**src/rtl/cordic_sincos_iter.sv**
```systemverilog
// cordic_sincos_iter: iterative CORDIC sine/cosine engine.
// An unsigned phase angle (0..2^WIDTH-1 = 0..2pi) is folded into
// [-pi/2, pi/2) and rotated by ITER micro-rotations, one per cycle.
// The result is a Q2.(DATA_W-2) cosine/sine pair that is held until the
// consumer takes it.
// Handshake: a transfer happens on a rising clk edge where valid && ready
// are both high. in_ready is high only in IDLE and out_valid only in DONE.
// Both come straight from the state register. Once out_valid is high,
// cosine/sine stay fixed until the handshake.
// Optional build macro: CORDIC_ROUND_EN adds round-half-up to the x/y shifts.
module cordic_sincos_iter #(
   parameter int WIDTH  = 16,
   parameter int DATA_W = 18,
   parameter int ITER   = 16
) (
   input  logic                     clk,
   input  logic                     rst_n,
   input  logic                     in_valid,
   output logic                     in_ready,
   input  logic [WIDTH-1:0]         angle,
   output logic                     out_valid,
   input  logic                     out_ready,
   output logic signed [DATA_W-1:0] cosine,
   output logic signed [DATA_W-1:0] sine
);

   // The iteration counter runs 0..ITER. The value ITER marks the result-register cycle.
   localparam int IW = $clog2(ITER + 1);

   typedef enum logic [1:0] {
      IDLE = 2'd0,
      ROT  = 2'd1,
      DONE = 2'd2
   } state_t;

   // atan(2^-i) scaled so that 2^32 is a full circle.
   localparam logic [31:0] ATAN32 [32] = '{
      32'h20000000, 32'h12E4051E, 32'h09FB385B, 32'h051111D4,
      32'h028B0D43, 32'h0145D7E1, 32'h00A2F61E, 32'h00517C55,
      32'h0028BE53, 32'h00145F2F, 32'h000A2F98, 32'h000517CC,
      32'h00028BE6, 32'h000145F3, 32'h0000A2FA, 32'h0000517D,
      32'h000028BE, 32'h0000145F, 32'h00000A30, 32'h00000518,
      32'h0000028C, 32'h00000146, 32'h000000A3, 32'h00000051,
      32'h00000029, 32'h00000014, 32'h0000000A, 32'h00000005,
      32'h00000003, 32'h00000001, 32'h00000001, 32'h00000000
   };

   // CORDIC gain compensation 0.6072529350, rounded to the Q2 datapath.
   localparam logic signed [DATA_W-1:0] K_INIT =
      DATA_W'((64'h9B74EDA8 + ((64'd1 << 33) >> DATA_W)) >> (34 - DATA_W));

   // Rescale a 32-bit table entry to WIDTH bits with round-to-nearest.
   function automatic logic [WIDTH-1:0] atan_round(input int idx);
      logic [32:0] t;
      t = ({1'b0, ATAN32[idx]} + ((33'd1 << 32) >> (WIDTH + 1))) >> (32 - WIDTH);
      return t[WIDTH-1:0];
   endfunction

   // Arithmetic right shift. It can optionally round half-up using the last bit shifted out.
   function automatic logic signed [DATA_W-1:0] shr(input logic signed [DATA_W-1:0] v,
                                                    input logic [IW-1:0] s);
      logic signed [DATA_W-1:0] r;
      r = v >>> s;
`ifdef CORDIC_ROUND_EN
      if (s != '0) r = r + $signed({{(DATA_W-1){1'b0}}, v[s - 1'b1]});
`endif
      return r;
   endfunction

   logic [WIDTH-1:0] atan_lut [2**IW];

   for (genvar k = 0; k < 2**IW; k++) begin : g_atan
      if (k < ITER) begin : g_used
         localparam logic [WIDTH-1:0] ATAN_K = atan_round(k);
         assign atan_lut[k] = ATAN_K;
      end else begin : g_pad
         assign atan_lut[k] = '0;
      end
   end

   state_t                    state_q, state_d;
   logic signed [DATA_W-1:0]  x_q, x_d, y_q, y_d;
   logic signed [DATA_W-1:0]  x_sh, y_sh;
   logic signed [WIDTH-1:0]   z_q, z_d;
   logic [IW-1:0]             i_q, i_d;
   logic                      neg_q, neg_d;
   logic                      fold;
   logic signed [DATA_W-1:0]  cos_q, cos_d, sin_q, sin_d;

   // State and datapath registers. An asynchronous reset aborts any operation in flight.
   always_ff @(posedge clk or negedge rst_n) begin
      if (!rst_n) begin
         state_q <= IDLE;
         x_q     <= '0;
         y_q     <= '0;
         z_q     <= '0;
         i_q     <= '0;
         neg_q   <= 1'b0;
         cos_q   <= '0;
         sin_q   <= '0;
      end else begin
         state_q <= state_d;
         x_q     <= x_d;
         y_q     <= y_d;
         z_q     <= z_d;
         i_q     <= i_d;
         neg_q   <= neg_d;
         cos_q   <= cos_d;
         sin_q   <= sin_d;
      end
   end

   // Next state: capture and fold in IDLE, one micro-rotation per ROT cycle, hold in DONE.
   always_comb begin
      state_d = state_q;
      x_d     = x_q;
      y_d     = y_q;
      z_d     = z_q;
      i_d     = i_q;
      neg_d   = neg_q;
      cos_d   = cos_q;
      sin_d   = sin_q;
      fold    = angle[WIDTH-1] ^ angle[WIDTH-2];
      x_sh    = shr(x_q, i_q);
      y_sh    = shr(y_q, i_q);
      case (state_q)
         IDLE: begin
            if (in_valid) begin
               // Quadrants 2 and 3 rotate by angle-pi. The result is negated afterwards.
               neg_d   = fold;
               z_d     = fold ? $signed(angle ^ {1'b1, {(WIDTH-1){1'b0}}}) : $signed(angle);
               x_d     = K_INIT;
               y_d     = '0;
               i_d     = '0;
               state_d = ROT;
            end
         end
         ROT: begin
            if (i_q == IW'(ITER)) begin
               cos_d   = neg_q ? -x_q : x_q;
               sin_d   = neg_q ? -y_q : y_q;
               state_d = DONE;
            end else begin
               if (z_q[WIDTH-1]) begin
                  x_d = x_q + y_sh;
                  y_d = y_q - x_sh;
                  z_d = z_q + atan_lut[i_q];
               end else begin
                  x_d = x_q - y_sh;
                  y_d = y_q + x_sh;
                  z_d = z_q - atan_lut[i_q];
               end
               i_d = i_q + 1'b1;
            end
         end
         DONE: begin
            if (out_ready) state_d = IDLE;
         end
         default: state_d = IDLE;
      endcase
   end

   assign in_ready  = (state_q == IDLE);
   assign out_valid = (state_q == DONE);
   assign cosine    = cos_q;
   assign sine      = sin_q;

endmodule
```
**config.mk**
```make
export PLATFORM = ihp-sg13g2
export DESIGN_NAME = cordic_sincos_iter
export DESIGN_NICKNAME = d
export VERILOG_FILES = /design/src/rtl/cordic_sincos_iter.sv
export SDC_FILE = /design/constraint.sdc
export NUM_CORES = 1
export LEC_CHECK = 0
export BUFFER_PORTS_ARGS = -buffer_cell sg13g2_buf_2
export CAP_MARGIN = 0
export CORE_MARGIN = 25
export CORE_UTILIZATION = 25
export CTS_BUF_LIST = sg13g2_buf_4 sg13g2_buf_8
export DETAILED_ROUTE_END_ITERATION = 6
export GPL_TIMING_DRIVEN = 0
export PLACE_DENSITY_LB_ADDON = 0.1
export SETUP_SLACK_MARGIN = 0.3
export SLEW_MARGIN = 20
export SYNTH_ARGS = -nofsm -noshare
export SYNTH_HDL_FRONTEND = slang
export SYNTH_SLANG_ARGS = --single-unit
```
**constraint.sdc**
```tcl
create_clock -name clk -period 3.6 [get_ports clk]
set_input_delay 0.72 -clock clk [delete_from_list [all_inputs] [get_ports clk]]
set_output_delay 0.72 -clock clk [all_outputs]
set_load 0.02 [all_outputs]
```
# After elaboration in Yosys (flattened, before gate mapping)
# Memories as Yosys holds them, arrays and structs flattened.
# Index checks and enable logic that the tools add are counted.
[totals]
ff_bits = 96
mem_bits_ro = 512
inputBits = 20
mem_count = 1
[classes]
addsub = 9
magnitude_cmp = 1
eq_ne = 7
n_shift = 2
muxes = 24
bitwise = 3
n_reduce_logical = 6
[mem_list]
columns = ["name", "depth", "width", "rd", "rd_ports_with_merged_regs", "write_ports", "line_no", "rtl"]
rows = [
  ["(name not given)", 32, 16, 1, 0, 0, "151", "z_d = z_q - atan_lut[i_q];"],
]
[ops]
columns = ["cell", "count"]
rows = [
  ["18-bit two-way mux", 8],
  ["16-bit two-way mux", 6],
  ["18-bit case mux with 2 select lines", 2],
  ["18-bit adder", 2],
  ["18-bit negator", 2],
  ["18-bit by 5-bit >>> shifter with 18-bit output", 2],
  ["18-bit subtractor", 2],
  ["16-bit case mux with 2 select lines", 1],
  ["16-bit adder", 1],
  ["16-bit subtractor", 1],
  ["5-bit two-way mux", 2],
  ["5-bit case mux with 2 select lines", 1],
  ["6-bit greater-or-equal comparator, second input constant", 1],
  ["2-bit two-way mux", 3],
  ["2-bit != test, second input constant", 3],
  ["5-bit NOT with 6-bit output", 1],
  ["2-bit case mux with 3 select lines", 1],
  ["3-bit AND reduction", 2],
  ["5-bit by 1-bit adder with 5-bit output, second input constant", 1],
  ["5-bit == test, second input constant", 1],
  ["2-bit AND reduction", 2],
  ["2-bit by 1-bit == test with 1-bit output, second input constant", 1],
  ["2-bit == test, second input constant", 1],
  ["2-bit zero test", 1],
  ["other kinds (4)", 4],
]

# Logic depth before layout (Yosys ltp)
# Gate-level depths: netlist (run 1).
[logic_depth]
depth_word = 8
depth_mapped = 27
ltp_nobuf = 20

# Least setup slack after synthesis (run 1)
# OpenSTA, ideal clock, no wires.
[synth_path]
path_type = "reg2reg"
from = "register i_q[2]"
to = "register x_q[17]"
setup_ps = 117
arrival_time_ps = 3180
required_time_ps = 3483
slack_ps = 302
stages_incl_launch_ff = 25
n_path_buf = 4
path_cell_list = "dfrbpq_1 -> buf_8 -> buf_8 -> nor4_2 -> mux2_1 -> a221oi_1 -> nand2_1 -> nor4_2 -> a21oi_1 -> mux2_1 -> and2_1 -> a221oi_1 -> o21ai_1 -> buf_1 -> a21o_1 -> a221oi_1 -> or4_1 -> buf_2 -> nand4_1 -> nand3_1 -> a221oi_1 -> nor3_1 -> xnor2_1 -> and3_1 -> a21o_1"
[synth_between]
elab_chain_len = 5
[synth_lines]
columns = ["element", "line_no", "rtl"]
rows = [
  ["start: declaration", "85", "logic [IW-1:0] i_q, i_d;"],
  ["start signal: assignment", "106", "i_q <= i_d;"],
  ["18-bit by 5-bit >>> shifter with 18-bit output", "63", "r = v >>> s;"],
  ["18-bit subtractor / 18-bit adder (equally long branches)", "149, 145", ""],
  ["18-bit two-way mux", "144", "if (z_q[WIDTH-1]) begin"],
  ["18-bit two-way mux", "139", "if (i_q == IW'(ITER)) begin"],
  ["18-bit case mux with 2 select lines", "126", "case (state_q)"],
  ["end signal: assignment", "94", "x_q <= '0;"],
  ["end signal: assignment", "103", "x_q <= x_d;"],
  ["end: declaration", "82", "logic signed [DATA_W-1:0] x_q, x_d, y_q, y_d;"],
]
# Several ways; a longest one is shown, not always the timed one. The select of a mux whose other input is x is not followed.
# A chain may end at the register's enable or synchronous reset.

# Worst setup path after layout (run 1)
[layout_path]
from = "register i_q[0]"
to = "register x_q[17]"
# The elaborated chain is that of the path after synthesis.

==> impl_metrics.json, run 1 <==
{
  "layout.nets": 1885,
  "rows": 71,
  "die_width_um": 322,
  "synth_nets": 1441,
  "finalSetupViolations": 12,
  "routed-wl-metal4_um": 3480,
  "report.final.slew_viol_count": 0,
  "drt-metal2-wl_um": 32700,
  "drtPass1Iterations": 5,
  "path_clk_slew_ns": 0.04,
  "start_util_pct": 25.4,
  "synth.area.top_cells": "dfrbpq_1 (25%), o21ai_1 (9.3%), mux4_1 (6.0%)",
  "skew_ns": 0.0143,
  "hold_buffers": 0,
  "placedCellCount": 1597,
  "critPathSlowestCell": "mux4_1",
  "cap_viol_max_count": 0,
  "layout-drive-gt1-share_pct": 15.7,
  "via_count": 12000,
  "worst_slack_ns": -0.223,
  "grt_max_degree": 17,
  "synth_area_per_cell_um2": 13.0,
  "status": "complete, but fails checks",
  "numCtsBuffers": 17,
  "metal3RoutedLength_um": 31900,
  "routabilityCongestion": 0.513,
  "fmax_mhz": 262,
  "yosysSeqAreaShare_pct": 25.5,
  "overflow": 0,
  "final_util_pct": 32.6,
  "dp_slack_ns": -1.50,
  "first_global_vias": 11700,
  "htree_levels": 4,
  "n_tap_cell": 0,
  "post-route-period-util_pct": 106,
  "crit_family": "compound AO/OA/AOI/OAI gates",
  "synth_area_leader_cell": "dfrbpq_1",
  "cpPeakStageDelay_ns": 0.26,
  "finalHoldViolCount": 0,
  "critPathKind": "flip-flop to flip-flop",
  "arrival_ns": 3.97,
  "fill_cells": 5007,
  "synth_seq_cells": 96,
  "die_area_mm2": 0.104,
  "failed_checks": "fanout limit, setup timing",
  "dp_hpwl_um": 52900,
  "ant_nets": 0,
  "synthCells": 1421,
  "min_period_ns": 3.82,
  "synthDistinctLibCells": 38,
  "synth_area_mm2": 0.0185,
  "synth_ff_type": "dfrbpq_1",
  "clock_latency_ns": 0.26,
  "antenna_found_initial": 0,
  "ys_warn_count": 1,
  "synth_most_common_cell": "o21ai_1",
  "grt_pass1_wl_um": 96000,
  "clkSinkCount": 96,
  "setup_tns_ns": -1.76,
  "synth_top_cells_by_count": "o21ai_1 (190), nand2_1 (141), nor2_1 (125), buf_1 (111), a21oi_1 (102)",
  "critPathRequiredTime_ns": 3.74,
  "stdcell_count": 1863,
  "clockBufferDepth": 2,
  "cts-root-buf": "buf_8",
  "worstSetupStartpointType": "flip-flop",
  "crit_buf_inv": 13,
  "synth_top_area_share_pct": 25.5,
  "io_pins": 58,
  "critPathCaptureType": "flip-flop",
  "antenna_cells": 0,
  "drv_fanout": 1,
  "wirelength_um": 68100,
  "worst_slew_pin_slew_ns": 0.426,
  "synthToLayoutAreaGrowth_pct": 28.4,
  "port_buffers": 57,
  "min_path_type": "flip-flop to flip-flop",
  "maxSlewHeadroom_pct": 83.0,
  "via_per_inst": 6.46,
  "drt_iter0_drc": 767,
  "core_mm2": 0.0728,
  "drc": 0,
  "rsz0062_at_grt": "yes",
  "tritoncts": "built",
  "grt_use_total_pct": 8.48,
  "dieHeight_um": 322,
  "wire_per_inst_um": 36.5,
  "critPathMaxFanout": 5
}
registers in the layout, summed over array words and instances, names as in the netlist:
name	cells
x_q	18
cosine	18
z_q	16
state_q	2
neg_q	1
i_q	5
sine	18
y_q	18
layer usage:
| layer | track usage, % | part of all wire [%] |
|---|---|---|
| Metal2 | 19.4 | 48 |
| Metal3 | 14.5 | 47 |
| Metal4 | 0.465 | 5.1 |
| Metal5 | 0 | 0.051 |
path summary, 6_finish.rpt:
path	cells past startpoint	slack, ns	to	start
worst max-delay path	32	-0.22	x_q[17]$_DFFE_PN0P_	i_q[0]$_DFFE_PN0P_
worst min-delay path	2	0.28	cosine[5]$_DFFE_PN0P_	cosine[5]$_DFFE_PN0P_
worst max register to register	32	-0.22	x_q[17]$_DFFE_PN0P_	i_q[0]$_DFFE_PN0P_
worst min register to register	2	0.28	cosine[5]$_DFFE_PN0P_	cosine[5]$_DFFE_PN0P_
max in group asynchronous	5	1.66	sine[16]$_DFFE_PN0P_	rst_n
min in group asynchronous	3	1.22	sine[2]$_DFFE_PN0P_	rst_n
per-stage QoR:
stage               hold WS (ns)  instance area (µm²)
floorplan                  0.274                18500
global placement           0.271                19000
detailed placement         0.275                19800
CTS                        0.284                22400
global route               0.297                23700
finish                     0.279                23700
logic make-up after synthesis:
family          share of synthesized area (%)
xor+xnor                                 7.94
compound gates                           22.2
simple gates                             23.9
buf+inv                                  9.23
flops                                    25.5
mux                                      11.2
cell usage in the layout, fill, tap and decap left out, drive strengths merged:
master / synthesis / layout
nor2b: 25 / 25
nand2b: 33 / 33
and2: 34 / 34
xnor2: 72 / 72
a21o: 36 / 36
and3: 15 / 15
buf: 146 / 588
nand3: 43 / 43
or3: 7 / 7
nand3b: 7 / 7
nor3: 40 / 40
nor2: 127 / 127
inv: 71 / 71
nor4: 9 / 9
or4: 1 / 1
a21oi: 104 / 104
nand2: 144 / 144
dfrbpq: 96 / 96
mux2: 53 / 53
or2: 21 / 21
a221oi: 33 / 33
nand4: 11 / 11
xor2: 29 / 29
a22oi: 45 / 45
mux4: 29 / 29
o21ai: 190 / 190
what timing repair did:
action                                 CTS  global route
gates resized for setup                160            79
setup buffers                          158            91
endpoints found under the hold margin    0             0
setup endpoints to repair               47            41
pin swaps                               81            80
worst reg2reg max path, delay by kind of cell, from the launching register on:
kind | cells | stage delay (ns)
multiplexers | 1 | 0.26
buffers and inverters | 13 | 1.15
XOR/XNOR | 1 | 0.12
AO/OA/AOI/OAI | 10 | 1.20
flip-flops | 1 | 0.18
AND/OR/NAND/NOR | 7 | 0.81
area by class of cell:
cell class	count	area [µm²]	share of cell area, %
inverters	71	392	1.65
repair buffers	425	4100	17.3
flip-flops and latches	96	4710	19.9
plain buffers	146	1770	7.49
clock buffers	17	401	1.69
multi-input cells	1108	12300	52.0
Power of run 1 is not shown: default switching activity piles up to over one toggle a cycle in this logic, so the estimate is an artifact.
==> inputs of run 2 (changes only) <==
HOLD_SLACK_MARGIN = 0.03   (was unset)
SKIP_CTS_REPAIR_TIMING = 1   (was unset)
==> impl_metrics.json, run 2 (synthesized netlist as in run 1, its figures left out) <==
{
  "rows": 71,
  "drc": 0,
  "skew_ns": 0.0141,
  "drt_iter0_drc": 711,
  "critPathSlowestCell": "nor4_2",
  "clock_latency_ns": 0.26,
  "dieHeight_um": 322,
  "dp_hpwl_um": 52900,
  "drv_fanout": 1,
  "n_tap_cell": 0,
  "critPathRequiredTime_ns": 3.74,
  "failed_checks": "fanout limit, setup timing",
  "finalHoldViolCount": 0,
  "antenna_found_initial": 0,
  "status": "complete, but fails checks",
  "rr_endpoint": "x_q[17]$_DFFE_PN0P_",
  "final_area_mm2": 0.0228,
  "worstSetupStartpointType": "flip-flop",
  "finalSetupViolations": 8,
  "numCtsBuffers": 17,
  "synthToLayoutAreaGrowth_pct": 23.7,
  "die_width_um": 322,
  "via_count": 11600,
  "cts-root-buf": "buf_8",
  "mostFrequentLayoutCells": "buf_1 (287), o21ai_1 (190), buf_2 (134), nand2_1 (134), nor2_1 (111)",
  "first_global_vias": 11200,
  "post-route-period-util_pct": 107,
  "drtPass1Iterations": 5,
  "r2r_cells": 29,
  "layout-drive-gt1-share_pct": 16.2,
  "min_from": "cosine[5]$_DFFE_PN0P_",
  "critPathCaptureType": "flip-flop",
  "metal3RoutedLength_um": 31200,
  "grt_max_degree": 17,
  "hold_depth": 2,
  "clkSinkCount": 96,
  "routabilityCongestion": 0.513,
  "layout.nets": 1785,
  "via_per_inst": 6.59,
  "grt_pass1_wl_um": 92400,
  "wirelength_um": 66500,
  "crit_buf_inv": 9,
  "critPathKind": "flip-flop to flip-flop",
  "min_period_ns": 3.87,
  "grt_use_total_pct": 8.20,
  "ant_nets": 0,
  "drt-metal2-wl_um": 31900,
  "core_mm2": 0.0728,
  "wire_per_inst_um": 37.7,
  "antenna_cells": 0,
  "path_clk_slew_ns": 0.05,
  "min_path_type": "flip-flop to flip-flop",
  "final_common_cell": "buf_1",
  "tritoncts": "built",
  "die_area_mm2": 0.104,
  "min_to": "cosine[5]$_DFFE_PN0P_",
  "start_util_pct": 25.4,
  "clockBufferDepth": 2,
  "worst_slack_ns": -0.266,
  "routed-wl-metal4_um": 3250,
  "crit_path_frequent_cell": "a221oi_1",
  "overflow": 0,
  "report.final.slew_viol_count": 0,
  "cap_viol_max_count": 0,
  "fmax_mhz": 259,
  "cpPeakStageDelay_ns": 0.25,
  "r2r_slack_ns": -0.27,
  "post_dp_cell_area_mm2": 0.0198,
  "reg2reg_from": "i_q[2]$_DFFE_PN0P_",
  "io_pins": 58,
  "arrival_ns": 4.01,
  "critPathMaxFanout": 6,
  "maxSlewHeadroom_pct": 83.2,
  "port_buffers": 57,
  "rsz0062_at_grt": "yes",
  "crit_family": "compound AO/OA/AOI/OAI gates",
  "worst_slew_pin_slew_ns": 0.422,
  "htree_levels": 4
}
-- run 2: through the flow --
step | hold WS, ns | instances | utilization [%] | worst slack [ns] | setup TNS [ns]
floorplan | 0.274 | 1421 | - | 0.302 | 0
global placement | 0.271 | 1478 | 26.1 | -0.648 | -6.21
detailed placement | 0.275 | 1597 | 27.3 | -1.50 | -31.90
CTS | 0.284 | 1614 | 27.8 | -1.52 | -32.20
global route | 0.296 | 1763 | 31.4 | -0.474 | -3.86
finish | 0.279 | 1763 | 31.4 | -0.266 | -1.13
-- run 2: worst reg2reg max path: cells and delay by family, from the launching register on --
| kind | cells | stage delay, ns |
|---|---|---|
| xor+xnor | 1 | 0.12 |
| buf+inv | 9 | 0.88 |
| simple gates | 8 | 1.07 |
| flops | 1 | 0.19 |
| compound gates | 10 | 1.24 |
| mux | 1 | 0.23 |
-- run 2: area by class of cell --
cell class	count	area, µm²
clock buffers	17	401
multi-input cells	1108	12300
repair buffers	325	3290
plain buffers	146	1700
fillers	5047	49900
flip-flops and latches	96	4710
inverters	71	392
-- run 2: worst max-delay path by stage --
stage	depth (start not counted)	end	startpoint	slack (ns)
after detailed placement	27	y_q[16]$_DFFE_PN0P_	i_q[0]$_DFFE_PN0P_	-1.50
after global placement	24	x_q[17]$_DFFE_PN0P_	i_q[2]$_DFFE_PN0P_	-0.65
after global routing	28	x_q[17]$_DFFE_PN0P_	i_q[2]$_DFFE_PN0P_	-0.47
after floorplan	24	x_q[17]$_DFFE_PN0P_	i_q[2]$_DFFE_PN0P_	0.30
after CTS	27	y_q[16]$_DFFE_PN0P_	i_q[0]$_DFFE_PN0P_	-1.52
final	29	x_q[17]$_DFFE_PN0P_	i_q[2]$_DFFE_PN0P_	-0.27
-- run 2: per-layer routing --
metal | global-route usage, % | part of all wire (%) | vias to the layer above
Metal5 | 0.0630 | 0.17 | -
Metal4 | 0.226 | 4.9 | 4
Metal3 | 14.1 | 47 | 389
Metal2 | 18.8 | 48 | 5508
Metal1 | - | - | 5721
Power of run 2 is left out for the same reason.
==> inputs of run 3 (changes only) <==
CORE_UTILIZATION = 65   (was 25)
==> impl_metrics.json, run 3 (synthesized netlist as in run 1, its figures left out) <==
{
  "status": "complete, but fails checks",
  "failed_checks": "fanout limit, setup timing",
  "fmax_mhz": 244,
  "dieHeight_um": 219,
  "cpPeakStageDelay_ns": 0.26,
  "path_clk_slew_ns": 0.04,
  "io_pins": 58,
  "drv_fanout": 1,
  "critPathMaxFanout": 8,
  "critPathRequiredTime_ns": 3.71,
  "tritoncts": "built",
  "crit_path_frequent_cell": "o21ai_1",
  "rsz0062_at_grt": "yes",
  "rows": 44,
  "clock_latency_ns": 0.25,
  "worstSetupStartpointType": "flip-flop",
  "critPathKind": "flip-flop to flip-flop",
  "die_area_mm2": 0.0478,
  "metal3RoutedLength_um": 23900,
  "mostFrequentLayoutCells": "buf_1 (296), o21ai_1 (190), nand2_1 (137)",
  "drt-metal2-wl_um": 24300,
  "die_width_um": 219,
  "arrival_ns": 4.21,
  "wire_per_inst_um": 33.9,
  "numCtsBuffers": 17,
  "routabilityCongestion": 0.696,
  "first_global_vias": 10800,
  "clkSinkCount": 96,
  "drtPass1Iterations": 5,
  "n_tap_cell": 0,
  "clockBufferDepth": 2,
  "finalHoldViolCount": 0,
  "worst_slew_pin_slew_ns": 0.381,
  "skew_ns": 0.00971,
  "layout-drive-gt1-share_pct": 14.6,
  "drc": 0,
  "drt_iter0_drc": 1479,
  "report.final.slew_viol_count": 0,
  "worst_slack_ns": -0.499,
  "final_common_cell": "buf_1",
  "hold_depth": 2,
  "min_path_type": "flip-flop to flip-flop",
  "htree_levels": 4,
  "grt_pass1_wl_um": 77300,
  "critPathCaptureType": "flip-flop",
  "r2r_slack_ns": -0.50,
  "start_util_pct": 66.1,
  "antenna_found_initial": 0,
  "grt_max_degree": 17,
  "wirelength_um": 59500,
  "cap_viol_max_count": 0,
  "core_mm2": 0.0279,
  "routed-wl-metal4_um": 10000,
  "cts-root-buf": "buf_8",
  "antenna_cells": 0,
  "synthToLayoutAreaGrowth_pct": 22.1,
  "port_buffers": 57,
  "post-route-period-util_pct": 114,
  "critPathSlowestCell": "a221oi_1",
  "min_period_ns": 4.10,
  "via_per_inst": 7.39,
  "finalSetupViolations": 9,
  "r2r_cells": 29,
  "setup_tns_ns": -2.69,
  "grt_use_total_pct": 14.1,
  "layout.nets": 1778,
  "ant_nets": 0,
  "via_count": 13000,
  "dp_hpwl_um": 41700,
  "maxSlewHeadroom_pct": 84.8,
  "overflow": 0,
  "whs_ns": 0.282
}
run 3: final timing paths:
check	start	end
setup / recovery	i_q[1]$_DFFE_PN0P_	y_q[15]$_DFFE_PN0P_
hold / removal	cosine[12]$_DFFE_PN0P_	cosine[12]$_DFFE_PN0P_
setup reg to reg	i_q[1]$_DFFE_PN0P_	y_q[15]$_DFFE_PN0P_
hold reg to reg	cosine[12]$_DFFE_PN0P_	cosine[12]$_DFFE_PN0P_
max in group asynchronous	rst_n	sine[0]$_DFFE_PN0P_
min in group asynchronous	rst_n	y_q[9]$_DFFE_PN0P_
run 3: final cells by class:
cell class	count	area [µm²]
timing repair buffer	318	3080
multi-input combinational	1108	12300
fill	1135	5400
clock buffer	17	401
sequential	96	4710
buffer	146	1670
inverter	71	396
run 3: layer usage:
metal | track usage (%) | vias up | part of all wire [%]
Metal5 | 0.334 | - | 2.3
Metal4 | 2.70 | 137 | 17
Metal3 | 22.3 | 1308 | 40
Metal2 | 32.6 | 5830 | 41
Metal1 | - | 5697 | -
run 3: stage by stage:
| stage | util [%] | cells | cell area, µm² | setup slack, ns |
|---|---|---|---|---|
| 5_1_grt | 80.7 | 1756 | 22500 | -0.718 |
| 2_1_floorplan | - | 1421 | 18500 | 0.302 |
| 3_5_place_dp | 71.0 | 1596 | 19800 | -1.47 |
| 4_1_cts | 72.4 | 1613 | 20200 | -1.50 |
| 6_report | 80.7 | 1756 | 22500 | -0.499 |
| 3_3_place_gp | 67.9 | 1478 | 19000 | -0.406 |
run 3: critical path: cells and delay by family, from the launching register on:
kind / cells / cell delay, ns
compound gates: 10 / 1.47
buf+inv: 9 / 0.93
simple gates: 6 / 0.61
mux: 2 / 0.42
xor+xnor: 2 / 0.34
flops: 1 / 0.20
Power of run 3 is left out for the same reason.
